### config.mk
export PLATFORM = ihp-sg13g2
export DESIGN_NAME = instr_encoder_flat
export DESIGN_NICKNAME = d
export VERILOG_FILES = /design/src/rtl/instr_encoder_pkg.sv /design/src/rtl/instr_encoder_if.sv /design/src/rtl/instr_pack.sv /design/src/rtl/instr_encoder.sv /design/src/flat_wrapper.sv
export SDC_FILE = /design/constraint.sdc
export NUM_CORES = 1
export LEC_CHECK = 0
export BUFFER_PORTS_ARGS = -buffer_cell sg13g2_buf_2
export CORE_MARGIN = 20
export CORE_UTILIZATION = 53
export CTS_CLUSTER_SIZE = 6
export DETAILED_ROUTE_END_ITERATION = 8
export GPL_TIMING_DRIVEN = 0
export PLACE_DENSITY = 0.91
export SYNTH_ARGS = -nofsm -noshare
export SYNTH_HDL_FRONTEND = slang
export SYNTH_SLANG_ARGS = --single-unit
### constraint.sdc
create_clock -name clk -period 2.1 [get_ports clk]
set_input_delay 0.105 -clock clk [delete_from_list [all_inputs] [get_ports clk]]
set_output_delay 0.105 -clock clk [all_outputs]
set_load 0.02 [all_outputs]
### src/rtl/instr_encoder_pkg.sv
// Shared types and constants for the instruction encoder / memory loader.
package instr_encoder_pkg;

   localparam int OP_W     = 6;
   localparam int REG_W    = 5;
   localparam int SHAMT_W  = 5;
   localparam int FUNCT_W  = 6;
   localparam int IMM_W    = 16;
   localparam int TARGET_W = 26;
   localparam int WORD_W   = 32;

   // An unknown opcode is replaced by an all-zero word, which MIPS executes as a NOP.
   localparam logic [WORD_W-1:0] NOP_WORD = '0;

   typedef enum logic [OP_W-1:0] {
      OP_RTYPE = 6'b000000,
      OP_J     = 6'b000010,
      OP_BEQ   = 6'b000100,
      OP_LW    = 6'b100011,
      OP_SW    = 6'b101011
   } opcode_type;

   typedef enum logic [1:0] {
      ST_IDLE,
      ST_LOAD,
      ST_DRAIN,
      ST_DONE
   } enc_state_t;

endpackage

### src/rtl/instr_encoder_if.sv
// Valid/ready stream carrying one instruction description per transfer.
// The opcode travels as raw bits so that illegal encodings can reach the
// encoder and be flagged there.
interface instr_encoder_if;
   import instr_encoder_pkg::*;

   logic                in_valid;
   logic                in_ready;
   logic [OP_W-1:0]     in_op;
   logic [REG_W-1:0]    in_rs;
   logic [REG_W-1:0]    in_rt;
   logic [REG_W-1:0]    in_rd;
   logic [FUNCT_W-1:0]  in_funct;
   logic [IMM_W-1:0]    in_imm;
   logic [TARGET_W-1:0] in_target;
   logic                in_last;

   modport master (
      output in_valid, in_op, in_rs, in_rt, in_rd, in_funct, in_imm, in_target, in_last,
      input  in_ready
   );

   modport slave (
      input  in_valid, in_op, in_rs, in_rt, in_rd, in_funct, in_imm, in_target, in_last,
      output in_ready
   );

endinterface

### src/rtl/instr_pack.sv
// Combinational packer: turns an opcode plus its fields into a 32-bit MIPS word.
module instr_pack
   import instr_encoder_pkg::*;
(
   input  logic [OP_W-1:0]     i_op,
   input  logic [REG_W-1:0]    i_rs,
   input  logic [REG_W-1:0]    i_rt,
   input  logic [REG_W-1:0]    i_rd,
   input  logic [FUNCT_W-1:0]  i_funct,
   input  logic [IMM_W-1:0]    i_imm,
   input  logic [TARGET_W-1:0] i_target,
   output logic [WORD_W-1:0]   o_word,
   output logic                o_unknown
);

   // Select the field layout by instruction format; anything unrecognised becomes a flagged NOP.
   always_comb begin
      o_word    = NOP_WORD;
      o_unknown = 1'b0;
      case (i_op)
         OP_RTYPE:            o_word = {OP_RTYPE, i_rs, i_rt, i_rd, {SHAMT_W{1'b0}}, i_funct};
         OP_LW, OP_SW, OP_BEQ: o_word = {i_op, i_rs, i_rt, i_imm};
         OP_J:                o_word = {i_op, i_target};
         default:             o_unknown = 1'b1;
      endcase
   end

endmodule

### src/rtl/instr_encoder.sv
// Instruction encoder and instruction-memory loader: accepts instruction
// descriptions on a stream, packs them and writes them to consecutive
// instruction-memory words, reporting completion and error status.
module instr_encoder
   import instr_encoder_pkg::*;
#(
   parameter int          ADDR_W    = 8,
   parameter int unsigned BASE_ADDR = 0
) (
   input  logic              clk,
   input  logic              rst,
   input  logic              start,
   instr_encoder_if.slave    in_if,
   output logic              mem_we,
   output logic [ADDR_W-1:0] mem_addr,
   output logic [WORD_W-1:0] mem_wdata,
   output logic [ADDR_W:0]   count,
   output logic              done,
   output logic              err_op,
   output logic              err_full
);

   localparam logic [ADDR_W-1:0] BASE_PTR  = ADDR_W'(BASE_ADDR);
   localparam logic [ADDR_W:0]   DEPTH_CNT = {1'b1, {ADDR_W{1'b0}}};

   enc_state_t          r_state;
   enc_state_t          w_nextState;
   logic [ADDR_W-1:0]   r_wrPtr;
   logic [ADDR_W:0]     r_count;
   logic                r_memWe;
   logic [ADDR_W-1:0]   r_memAddr;
   logic [WORD_W-1:0]   r_memWdata;
   logic                r_errOp;
   logic                r_errFull;

   logic [WORD_W-1:0]   w_word;
   logic                w_unknown;
   logic                w_accept;
   logic                w_armStart;
   logic [ADDR_W:0]     w_countInc;
   logic                w_fillsMem;

   instr_pack u_pack (
      .i_op      (in_if.in_op),
      .i_rs      (in_if.in_rs),
      .i_rt      (in_if.in_rt),
      .i_rd      (in_if.in_rd),
      .i_funct   (in_if.in_funct),
      .i_imm     (in_if.in_imm),
      .i_target  (in_if.in_target),
      .o_word    (w_word),
      .o_unknown (w_unknown)
   );

   assign in_if.in_ready = (r_state == ST_LOAD);
   assign w_accept       = in_if.in_valid && in_if.in_ready;
   assign w_armStart     = start && ((r_state == ST_IDLE) || (r_state == ST_DONE));
   assign w_countInc     = r_count + 1'b1;
   assign w_fillsMem     = (w_countInc == DEPTH_CNT);

   // Hold the session state; reset always returns to IDLE.
   always_ff @(posedge clk) begin
      if (rst) r_state <= ST_IDLE;
      else     r_state <= w_nextState;
   end

   // Sequence a session: arm on start, stream until last or full, drain the final write, then report done.
   always_comb begin
      w_nextState = r_state;
      case (r_state)
         ST_IDLE, ST_DONE: if (start) w_nextState = ST_LOAD;
         ST_LOAD:          if (w_accept && (in_if.in_last || w_fillsMem)) w_nextState = ST_DRAIN;
         ST_DRAIN:         w_nextState = ST_DONE;
         default:          w_nextState = ST_IDLE;
      endcase
   end

   // Register each accepted word with its address so the memory write lands exactly one cycle after the handshake.
   always_ff @(posedge clk) begin
      if (rst) begin
         r_wrPtr    <= '0;
         r_count    <= '0;
         r_memWe    <= 1'b0;
         r_memAddr  <= '0;
         r_memWdata <= '0;
         r_errOp    <= 1'b0;
         r_errFull  <= 1'b0;
      end else begin
         r_memWe <= w_accept;
         if (w_armStart) begin
            r_wrPtr   <= BASE_PTR;
            r_count   <= '0;
            r_errOp   <= 1'b0;
            r_errFull <= 1'b0;
         end else if (w_accept) begin
            r_memAddr  <= r_wrPtr;
            r_memWdata <= w_word;
            r_wrPtr    <= r_wrPtr + 1'b1;
            r_count    <= w_countInc;
            if (w_unknown) r_errOp <= 1'b1;
            if (w_fillsMem && !in_if.in_last) r_errFull <= 1'b1;
         end
      end
   end

   assign mem_we    = r_memWe;
   assign mem_addr  = r_memAddr;
   assign mem_wdata = r_memWdata;
   assign count     = r_count;
   assign done      = (r_state == ST_DONE);
   assign err_op    = r_errOp;
   assign err_full  = r_errFull;

endmodule

### src/flat_wrapper.sv
// flat-port wrapper written by rule: the top's interface ports become plain ports
module instr_encoder_flat import instr_encoder_pkg::*;
#(
   parameter int          ADDR_W    = 8,
   parameter int unsigned BASE_ADDR = 0
)
  (clk, rst, start, mem_we, mem_addr, mem_wdata, count, done, err_op, err_full, in_if_in_valid, in_if_in_op, in_if_in_rs, in_if_in_rt, in_if_in_rd, in_if_in_funct, in_if_in_imm, in_if_in_target, in_if_in_last, in_if_in_ready);
  instr_encoder_if in_if_i ();
  input  logic clk;
  input  logic rst;
  input  logic start;
  output logic mem_we;
  output logic [ADDR_W-1:0] mem_addr;
  output logic [WORD_W-1:0] mem_wdata;
  output logic [ADDR_W:0] count;
  output logic done;
  output logic err_op;
  output logic err_full;
  input wire logic [$bits(in_if_i.in_valid)-1:0] in_if_in_valid;
  input wire logic [$bits(in_if_i.in_op)-1:0] in_if_in_op;
  input wire logic [$bits(in_if_i.in_rs)-1:0] in_if_in_rs;
  input wire logic [$bits(in_if_i.in_rt)-1:0] in_if_in_rt;
  input wire logic [$bits(in_if_i.in_rd)-1:0] in_if_in_rd;
  input wire logic [$bits(in_if_i.in_funct)-1:0] in_if_in_funct;
  input wire logic [$bits(in_if_i.in_imm)-1:0] in_if_in_imm;
  input wire logic [$bits(in_if_i.in_target)-1:0] in_if_in_target;
  input wire logic [$bits(in_if_i.in_last)-1:0] in_if_in_last;
  output wire logic [$bits(in_if_i.in_ready)-1:0] in_if_in_ready;
  assign in_if_i.in_valid = in_if_in_valid;
  assign in_if_i.in_op = in_if_in_op;
  assign in_if_i.in_rs = in_if_in_rs;
  assign in_if_i.in_rt = in_if_in_rt;
  assign in_if_i.in_rd = in_if_in_rd;
  assign in_if_i.in_funct = in_if_in_funct;
  assign in_if_i.in_imm = in_if_in_imm;
  assign in_if_i.in_target = in_if_in_target;
  assign in_if_i.in_last = in_if_in_last;
  assign in_if_in_ready = in_if_i.in_ready;
  instr_encoder #(.ADDR_W(ADDR_W), .BASE_ADDR(BASE_ADDR)) u_core (.clk(clk), .rst(rst), .start(start), .in_if(in_if_i), .mem_we(mem_we), .mem_addr(mem_addr), .mem_wdata(mem_wdata), .count(count), .done(done), .err_op(err_op), .err_full(err_full));
endmodule
Yosys cells after proc, flatten, opt, wreduce, memory -nomap -nowiden

Cells that the tools add are included.

Mux-type cells: 4
Add/subtract/negate cells: 2
$mul: 0
Bitwise gates (word level): 2
Order comparisons: 0
Reductions and logical operators: 17
Div/mod/pow operators: 0
Shift-type cells: 0
Eq/ne operators: 10

Operator list:

| kind                                           | count |
|---|---|
| one-hot mux 32 bit (3 select lines)            | 1 |
| == test 6 bit (second input constant)          | 2 |
| adder 9 x 1 -> 9 bit (second input constant)   | 1 |
| == test 9 bit (second input constant)          | 1 |
| adder 8 x 1 -> 8 bit (second input constant)   | 1 |
| AND reduction 2 bit                            | 4 |
| == test 6 x 2 -> 1 bit (second input constant) | 1 |
| == test 6 x 3 -> 1 bit (second input constant) | 1 |
| logical NOT 6 bit                              | 1 |
| one-hot mux 2 bit (3 select lines)             | 1 |
| OR reduction 5 bit                             | 1 |
| == test 2 bit (second input constant)          | 2 |
| logical AND 1 bit                              | 4 |
| 2-to-1 mux 2 bit                               | 2 |
| inequality test 2 bit (second input constant)  | 2 |
| OR reduction 2 bit                             | 2 |
| OR reduction 3 bit                             | 1 |
| == test 2 x 1 -> 1 bit (second input constant) | 1 |
| logical NOT 2 bit                              | 1 |
| logical OR 1 bit                               | 2 |
| NOT 1 bit                                      | 2 |
| logical NOT 1 bit                              | 1 |

Bits in latches: 0
ROM bits: 0
Output and inout bits: 54
Register bits: 62
Input bits: 74
RAM bits: 0
Memories: 0
Logic and storage cells: 43

Logic depth before layout (Yosys ltp)

Gate-level depths: netlist (run 1).

Depth in word-level cells: 6
Gate-level depth with buffers: 6
Mapped depth without buffers: 5

Cells and area by module

A second synthesis (run 1) with hierarchy kept.

Cells, all modules: 428
Area total of the unflattened synthesis: 6,446.5 µm²

By module, submodules not included:

| module        | area each (µm²) | instances | cells an instance |
|---|---|---|---|
| instr_encoder | 5,071.2         | 1         | 286 |
| instr_pack    | 1,375.3         | 1         | 142 |

Worst setup path before layout (run 1)

OpenSTA, ideal clock, no wires.

Path type: input -> register
From: input port in_if_in_op[5]
To: register u_core.r_memWdata[13] (netlist: u_core.mem_wdata[13])
Stages on the path: 5
Setup slack: 1.004 ns
Path buffers: 1
Arrival time: 0.958 ns
Path through: or3_1 nor4_2 buf_8 a221oi_1 a221oi_1

Word-level cells in the longest chain between the ends: 3

Ends and longest elaborated chain:

| element                                                 | line                | text |
|---|---|---|
| start: declaration                                      | flat_wrapper.sv:20  | `input wire logic [$bits(in_if_i.in_op)-1:0] in_if_in_op;` |
| == test 6 bit or == test 6 x 3 -> 1 bit (tied branches) | instr_pack.sv:20    | `case (i_op)` |
| OR reduction 3 bit                                      | instr_pack.sv:20    |  |
| one-hot mux 32 bit (3 select lines) *                   | instr_pack.sv:20    |  |
| end signal: assignment                                  | instr_encoder.sv:97 | `r_memWdata <= w_word;` |
| end: declaration                                        | instr_encoder.sv:32 | `logic [WORD_W-1:0] r_memWdata;` |

Mark *: on every way between the ends. The rest lies on a longest branch, timed or not.
A chain may end at the register's enable or synchronous reset.

Worst setup path in the final report (run 1)

From: input port in_if_in_op[3]
To: register u_core.r_memWdata[14] (netlist: u_core.mem_wdata[14])

Same word-level chain as after synthesis.

==> impl_metrics.toml, run 1 <==
[timing]
fin_crit_sh_pct = 77.6
drv_slew = 0
max_freq_mhz = 614
tightest_slew_ps = 285
drv_fanout = 1
fin_skew_ps = 6.99
grt_setup_unrepaired = "no"
period_needed_ps = 1630
fin_tns_setup_ps = 0
setup_viol = 0
max_slew_margin_pct = 88.6
hold_viol = 0

[place]
place_area_sq_um = 6970
hpwl_um = 11600
port_buffers = 125
dp.cells = 504
gp_congestion = 0.599

[floorplan]
start_util_pct = 55.9
taps = 0
coreArea_sq_um = 9390
row_count = 25
die-width_um = 140
die-area_sq_um = 19500
num_io_pins = 128
die_h_um = 140

[layout]
antennaDiodeCount = 0
syn2layout_area_growth_pct = 44.9
fin_nets = 611
fin_cells = 539
drive_above_1_share_pct = 27.5
fin_area_sq_um = 7610

[run]
cap_violations = 0

[power_and_ir_drop]
clkPwrFrac_pct = 32.9
seqPwrFrac_pct = 58.3
powerDensity_nw_per_um2 = 363
p_int_mw = 2.28
leakage_nw = 173
p_sw_mw = 0.486
switching_share_pct = 17.6
ir_worst_vdd_mv = 2.44
power.share.combinational_pct = 8.8

[setup_path]
path_cells = "dlygate4sd3_1 -> buf_2 -> or3_1 -> nor4_2 -> buf_1 -> buf_8 -> buf_1 -> a221oi_1 -> a221oi_1"
reg2reg_depth = 8
start_kind = "primary input"
worstPathMaxFanout = 8
worstSetupPathType = "in -> reg"
crit_path_end_kind = "flop"
critPathRequiredTime_ps = 2280
crit_path_top_delay_cell = "dlygate4sd3_1"
max_stage_delay_ps = 370
arrival_ps = 1810

[detailed_routing]
dr.pass1.iters = 4
vias = 3169
wl_metal2_um = 7730
route.metal4.wl_um = 1240
antenna_left = 0
wl_metal3_um = 6350
vias_per_cell = 5.88
drt_iter0_markers = 314
wl_um = 15300
wl_per_cell_um = 28.5
drc = 0

[synth]
yosys_register_bits = 60
synth_cells = 299
synth-xor-area-share_pct = 4.97
syn_area_sq_um = 5250
synth_seq_area_share_pct = 56.0
synth_cell_types = 27
synth_area_per_cell_sq_um = 17.6
yosys.area_share.simple_pct = 19.6
yosysWarnings = 1
synth_comb_area_leader = "simple AND/OR/NAND/NOR gates"
synth-compound-area-share_pct = 13.6
synthMuxAreaShare_pct = 0

[global_routing]
antenna_found_initial = 0
grt_pass1_vias = 3139
grt_pass1_wl_um = 22600
grt_max_degree = 17
grt_overflow_total = 0
grtUsageTotal_pct = 10.7

[min_path]
hp-class = "in -> reg"
hold_depth = 3

[clock_network]
cts_sinks = 60
cts_root_buffer = "buf_4"
post-cts-setup-buffers = 0
clk_pin_slew_ps = 40
holdBufCountCts = 14
cts_tree = "done"
cts_buffers = 17
cts_buffer_depth = 2
clock_latency_ps = 330
htree_levels = 4
post_cts_resized = 0

[run_status]
violations = "max-fanout violations"
status = "finished, violations left"
registers in the layout, summed over array words and instances (netlist names):
| register | flops |
|---|---|
| u_core.count | 9 |
| u_core.err_full | 1 |
| u_core.err_op | 1 |
| u_core.mem_addr | 8 |
| u_core.mem_wdata | 30 |
| u_core.mem_we | 1 |
| u_core.r_state | 2 |
| u_core.r_wrPtr | 8 |
cells in the final DEF (no fill, tap or decap):
cell type,Yosys,layout
a21o_1,1,1
a21oi_1,15,15
a21oi_2,1,1
a221oi_1,38,38
and2_1,2,2
and3_1,2,2
buf_1,20,41
buf_2,1,126
buf_4,0,1
buf_8,2,18
dfrbpq_1,60,60
dlygate4sd3_1,0,14
inv_1,17,21
nand2_1,38,38
nand3_1,8,8
nand3b_1,1,1
nand4_1,3,3
nor2_1,39,39
nor2b_1,2,2
nor3_1,24,24
nor4_2,1,1
or2_1,1,1
or3_1,1,1
or3_2,1,1
or4_1,1,1
tiehi,1,60
tielo,1,1
xnor2_1,8,8
xor2_1,10,10
layer usage:
metal   share of wire, %  up-vias  GRT usage (%)
Metal5              0.12        -              0
Metal4               8.1        2           1.01
Metal3                41      169           15.1
Metal2                50     1479           28.4
Metal1                 -     1519              -
area by class of cell:
cell class,instances,area [sq um]
flip-flops and latches,60,2940
multi-input cells,197,2000
fillers,337,1780
repair buffers,160,1520
tie cells,61,443
clock buffers,17,392
plain buffers,23,201
inverters,17,92.5
clock inverters,4,21.8
path summary, 6_finish.rpt:
| kind | start | end | slack, ps |
|---|---|---|---|
| setup / recovery | in_if_in_op[3] | u_core.mem_wdata[14] | 470 |
| hold / removal | in_if_in_rs[2] | u_core.mem_wdata[23] | 30 |
| setup reg to reg | u_core.r_state[0] | u_core.mem_wdata[10] | 550 |
| hold reg to reg | u_core.mem_wdata[29] | u_core.mem_wdata[29] | 300 |
critical path: cells and delay by family:
kind | cells | cell delay (ps)
AOI/OAI and AO/OA | 2 | 340
buffers and inverters | 5 | 1030
and+or+nand+nor | 2 | 320
kinds of logic (layout without fill, tap and decap cells):
kind of cell    after synthesis  after routing
compound gates               55             55
buf+inv                      40            221
other cells                   2             61
simple gates                124            124
xor+xnor                     18             18
flops                        60             60
stage by stage:
step	setup slack, ps	hold slack (ps)	utilization (%)	power [mW]
final	471	27.4	81.0	2.77
after global routing	420	11.1	81.0	2.84
after CTS	578	2.65	81.0	2.76
after detailed placement	596	289	74.2	1.84
after global placement	772	281	72.6	1.82
after floorplan	1000	218	-	1.73
synth_stat cells:
cell type	instances	area, sq um
a21o_1	1	12.7
a21oi_1	15	136
a21oi_2	1	14.5
a221oi_1	38	552
and2_1	2	18.1
and3_1	2	25.4
buf_1	20	145
buf_2	1	9.07
buf_8	2	47.2
dfrbpq_1	60	2940
inv_1	17	92.5
nand2_1	38	276
nand3_1	8	72.6
nand3b_1	1	12.7
nand4_1	3	32.7
nor2_1	39	283
nor2b_1	2	18.1
nor3_1	24	218
nor4_2	1	21.8
or2_1	1	9.07
or3_1	1	12.7
or3_2	1	14.5
or4_1	1	14.5
tiehi	1	7.26
tielo	1	7.26
xnor2_1	8	116
xor2_1	10	145
power by group through the flow:
stage / Clock, mW / Combinational [mW] / Sequential (mW)
detailed placement: 0 / 0.216 / 1.63
global route: 0.962 / 0.262 / 1.62
floorplan: 0 / 0.0815 / 1.64
CTS: 0.914 / 0.235 / 1.61
finish: 0.910 / 0.242 / 1.61
global placement: 0 / 0.198 / 1.62
Power figures use the tool's default switching activity.
==> inputs of run 2 (changes only) <==
- ABC_AREA: unset -> 1
- CORE_UTILIZATION: 53 -> 50
- PLACE_DENSITY: 0.91 -> 0.86
- clock period: 2.1 -> 1.55 ns (I/O delays scaled with it)
==> run 2 against run 1 <==
  * The flow still finishes with violations (max-fanout violations)
  * Combinational power up 150%
  * Design area up 12%
  * Worst hold slack lost 15 ps
  * Wire length up 13%
  * Synthesized area up 0.41%
  * Synthesized cell count is 11% higher
  * Die area is 4.6% higher
  * Clock-buffer cell count unchanged
  * Critical endpoint is now u_core.mem_wdata[4]
  * Highest routed layer unchanged
==> impl_metrics.toml, run 2 <==
[detailed_routing]
vias_per_cell = 5.77
drc = 0
wl_metal3_um = 6160
antenna_left = 0
top_layer_used = "Metal5"
route.metal4.wl_um = 1670
dr.pass1.iters = 4
drt_iter0_markers = 311
wl_um = 17300
wl_per_cell_um = 27.7
wl_metal2_um = 9470
vias = 3607

[timing]
max_freq_mhz = 669
setup_slack_ps = 55.5
whs_ps = 12.2
drv_fanout = 1
grt_setup_unrepaired = "no"
period_needed_ps = 1490
fin_crit_sh_pct = 96.4
drv_slew = 0
hold_viol = 0
max_slew_margin_pct = 89.0
fin_skew_ps = 4.29
tightest_slew_ps = 275
fin_tns_setup_ps = 0
setup_viol = 0

[min_path]
hold_depth = 3
min_to = "u_core.mem_wdata[9]"
hold_start = "in_if_in_target[9]"
hp-class = "in -> reg"

[synth]
synth_seq_area_share_pct = 55.7
synth.top_cells.by_count = "69 x a21oi_1, 60 x dfrbpq_1, 36 x o21ai_1, 34 x nand2_1, 32 x inv_1"
synth_top_flop_cell = "dfrbpq_1"
synth_cell_types = 26
yosysWarnings = 1
synth_area_per_cell_sq_um = 15.8
synth_top_area_share_pct = 55.7
synth_cells = 333
yosysMostFrequentCell = "a21oi_1"
synth_top_cell_by_area = "dfrbpq_1"
synth_area_leaders = "dfrbpq_1 56%, a21oi_1 12%, o21ai_1 6.2%"
syn_area_sq_um = 5270
yosys_register_bits = 60

[power_and_ir_drop]
powerDensity_nw_per_um2 = 484
leakage_nw = 177
ir_worst_vdd_mv = 5.98

[run]
cap_violations = 0

[global_routing]
grt_pass1_vias = 3470
grt_overflow_total = 0
antenna_found_initial = 0
grt_pass1_wl_um = 25300
grtUsageTotal_pct = 11.6
grt_max_degree = 17

[clock_network]
clk_pin_slew_ps = 30
cts_root_buffer = "buf_4"
post-cts-setup-buffers = 0
cts_buffers = 17
htree_levels = 4
cts_sinks = 60
cts_tree = "done"
clock_latency_ps = 330
cts_buffer_depth = 2

[setup_path]
reg2reg_depth = 9
worstSetupPathType = "in -> reg"
crit_path_end_kind = "flop"
start_kind = "primary input"
rr_endpoint = "u_core.mem_wdata[29]"
arrival_ps = 1700
r2r_start = "u_core.r_state[1]"
rrSetupSlack_ps = 110
worstPathMaxFanout = 8
critPathRequiredTime_ps = 1750

[layout]
fin_nets = 697
layout_common_cells = "130 x buf_2, 69 x a21oi_1, 67 x dlygate4sd3_1, 60 x tiehi, 59 x dfrbpq_1"
syn2layout_area_growth_pct = 61.4
layout_commonest_cell = "buf_2"
antennaDiodeCount = 0
drive_above_1_share_pct = 26.6
largest_register_ffs = 30

[floorplan]
start_util_pct = 52.5
coreArea_sq_um = 10000
taps = 0
row_count = 26
die-area_sq_um = 20400
die-width_um = 143
die_h_um = 143
num_io_pins = 128

[place]
port_buffers = 125
hpwl_um = 11400
place_ws_ps = 137
gp_congestion = 0.585

[run_status]
status = "finished, violations left"
violations = "max-fanout violations"
-- run 2: cell types whose count changed after synthesis, sizes merged, moves of 4 or more --
| cell | delta |
|---|---|
| nor2 | -13 |
| o21ai | +36 |
| inv | +16 |
| a22oi | +8 |
| nor3 | -4 |
| xor2 | -10 |
| a221oi | -35 |
| a21oi | +53 |
| xnor2 | -7 |
-- run 2: final cells by class --
class | count | area [sq um]
multi-input cells | 218 | 1980
tie cells | 61 | 443
repair buffers | 212 | 2380
plain buffers | 20 | 167
clock buffers | 17 | 392
flip-flops and latches | 60 | 2940
clock inverters | 4 | 21.8
fillers | 331 | 1540
inverters | 33 | 181
-- run 2: cells by family after synthesis --
| family | share of synthesized area (%) |
|---|---|
| buffers and inverters | 6.61 |
| and+or+nand+nor | 16.6 |
| xor gates and xnor gates | 0.275 |
| DFF | 55.7 |
| AOI/OAI and AO/OA | 20.5 |
| other | 0.275 |
-- run 2: worst max-delay path, cell delays in order --
cell	delay (ps)
dlygate4sd3_1	370
buf_2	100
nor3_2	120
nand2_2	110
inv_1	80
buf_2	110
buf_2	150
a22oi_1	100
dlygate4sd3_1	410
a21oi_1	80
-- run 2: layer usage --
metal	up-vias	global-route usage (%)
Metal5	-	0
Metal4	7	1.14
Metal3	257	14.5
Metal2	1644	33.2
Metal1	1699	-
-- run 2: worst max path at each step --
stage                 startpoint                   end  depth (start not counted)
2_1_floorplan  u_core.r_state[1]       u_core.count[8]                          7
3_3_place_gp   u_core.r_state[1]     u_core.r_wrPtr[6]                          5
3_5_place_dp   u_core.r_state[1]     u_core.r_wrPtr[2]                         10
4_1_cts           in_if_in_op[2]   u_core.mem_wdata[4]                         10
5_1_grt        u_core.r_state[1]  u_core.mem_wdata[29]                          9
6_report          in_if_in_op[2]   u_core.mem_wdata[4]                         10
-- run 2: repair_timing --
| action | CTS | global route |
|---|---|---|
| endpoints found under the setup margin | 0 | 11 |
| hold buffers | 63 | 4 |
| gates resized for setup | 0 | 6 |
| hold endpoints to repair | 34 | 3 |
-- run 2: stage by stage --
stage / area (sq um) / instances / utilization [%] / total power [mW]
5_1_grt: 8510 / 625 / 84.7 / 4.25
3_5_place_dp: 6980 / 537 / 69.5 / 2.78
4_1_cts: 8420 / 621 / 83.8 / 4.10
2_1_floorplan: 5700 / 392 / - / 2.54
3_3_place_gp: 6840 / 517 / 68.0 / 2.74
6_report: 8510 / 625 / 84.7 / 4.12
-- run 2: report_power, final --
group | internal (mW) | switching [mW]
Sequential | 2.25 | 0.0489
Combinational | 0.274 | 0.324
Clock | 0.784 | 0.435
Total | 3.31 | 0.808
==> inputs of run 3 (changes only) <==
- RECOVER_POWER: unset -> 50
==> run 3 against run 2 <==
  * The run still ends with max-fanout violations unresolved
  * First-iteration DRC count rose by 1.3%
  * Critical path depth is the same
  * Sequential cell count unchanged
  * Setup slack better by 1.8 ps
  * Largest power group unchanged
==> impl_metrics.toml, run 3 (synthesis results as in run 2) <==
[run_status]
status = "finished, violations left"
violations = "max-fanout violations"

[timing]
max_freq_mhz = 670
setup_slack_ps = 57.3
fin_crit_sh_pct = 96.3
hold_viol = 0
drv_slew = 0
grt_setup_unrepaired = "no"
fin_tns_setup_ps = 0
setup_viol = 0
max_slew_margin_pct = 89.4
period_needed_ps = 1490
drv_fanout = 1
tightest_slew_ps = 265
fin_skew_ps = 3.17

[setup_path]
reg2reg_depth = 9
crit_path_end_kind = "flop"
critPathRequiredTime_ps = 1750
worstPathMaxFanout = 8
start_kind = "primary input"
arrival_ps = 1690
worstSetupPathType = "in -> reg"

[place]
port_buffers = 125
hpwl_um = 11400
place_ws_ps = 137
gp_congestion = 0.585

[clock_network]
cts_tree = "done"
post-cts-setup-buffers = 0
cts_root_buffer = "buf_4"
cts_sinks = 60
htree_levels = 4
clock_latency_ps = 330
clk_pin_slew_ps = 30
cts_buffer_depth = 2
cts_buffers = 17

[floorplan]
start_util_pct = 52.5
die-width_um = 143
num_io_pins = 128
die_h_um = 143
row_count = 26
coreArea_sq_um = 10000
die-area_sq_um = 20400
taps = 0

[layout]
multi_input_area_sq_um = 1980
seqCellArea_sq_um = 2940
layout_commonest_cell = "buf_1"
syn2layout_area_growth_pct = 59.5
layout_common_cells = "85 x buf_1, 77 x buf_2, 69 x a21oi_1, 67 x dlygate4sd3_1, 60 x tiehi"
num-fill-cells = 368
fin_nets = 697
drive_above_1_share_pct = 18.1
largest_register_ffs = 30
antennaDiodeCount = 0

[global_routing]
grt_util_metal2_pct = 33.2
gr-usage-metal3_pct = 14.5
grt_max_degree = 17
gr-usage-metal4_pct = 1.14
grt_pass1_wl_um = 25300
grtUsageTotal_pct = 11.6
antenna_found_initial = 0
grt.busiest_layer = "Metal2"
grt_overflow_total = 0
grt_pass1_vias = 3470

[detailed_routing]
drt_iter0_markers = 315
drc = 0
antenna_left = 0
wl_per_cell_um = 27.7
wl_um = 17300
vias = 3616
vias_per_cell = 5.79
dr.pass1.iters = 4

[min_path]
hp-class = "in -> reg"
hold_depth = 3

[run]
cap_violations = 0

[power_and_ir_drop]
ir_worst_vdd_mv = 6.31
powerDensity_nw_per_um2 = 486
power.total_mw = 4.09
leakage_nw = 175
-- run 3: cell count changes in the layout (fill, tap and decap cells not counted) --
| cell | delta |
|---|---|
| buf_1 | +53 |
| buf_2 | -53 |
-- run 3: layout make-up --
class	instances	share of cell area, %
repair buffers	212	27.2
inverters	33	2.16
clock inverters	4	0.259
flip-flops and latches	60	35.0
tie cells	61	5.26
plain buffers	20	1.98
clock buffers	17	4.66
multi-input cells	218	23.6
-- run 3: final timing paths --
path	to	slack, ps	start
hold / removal	u_core.mem_wdata[9]	20	in_if_in_target[9]
setup / recovery	u_core.mem_wdata[4]	60	in_if_in_op[2]
setup reg to reg	u_core.mem_wdata[29]	110	u_core.r_state[1]
hold reg to reg	u_core.err_full	280	u_core.err_full
-- run 3: where the power goes --
part	switching (mW)	internal (mW)	total [mW]
logic	0.323	0.253	0.576
clock network	0.432	0.783	1.22
registers	0.0479	2.25	2.30
-- run 3: layer usage --
metal | vias up | wire length [um]
Metal5 | - | 13
Metal4 | 2 | 1760
Metal3 | 256 | 6180
Metal2 | 1656 | 9340
Metal1 | 1702 | -
-- run 3: worst max-delay path, cell delays in order --
cell and delay, ps:
dlygate4sd3_1 370, buf_2 100, nor3_2 120, nand2_2 110, inv_1 80, buf_2 110, buf_2 150, a22oi_1 100
dlygate4sd3_1 410, a21oi_1 80
-- run 3: metrics by stage --
step	cell area, sq um	hold slack [ps]	std cells	util, %
6_report	8420	18.4	625	83.7
2_1_floorplan	5700	183	392	-
3_3_place_gp	6840	250	517	68.0
5_1_grt	8420	3.54	625	83.7
3_5_place_dp	6980	255	537	69.5
4_1_cts	8420	0.422	621	83.8
-- run 3: timing repair --
| item | in CTS | in global routing |
|---|---|---|
| hold endpoints to repair | 34 | 3 |
| hold buffers | 63 | 4 |
| endpoints found under the setup margin | 0 | 11 |
| resized for setup | 0 | 6 |
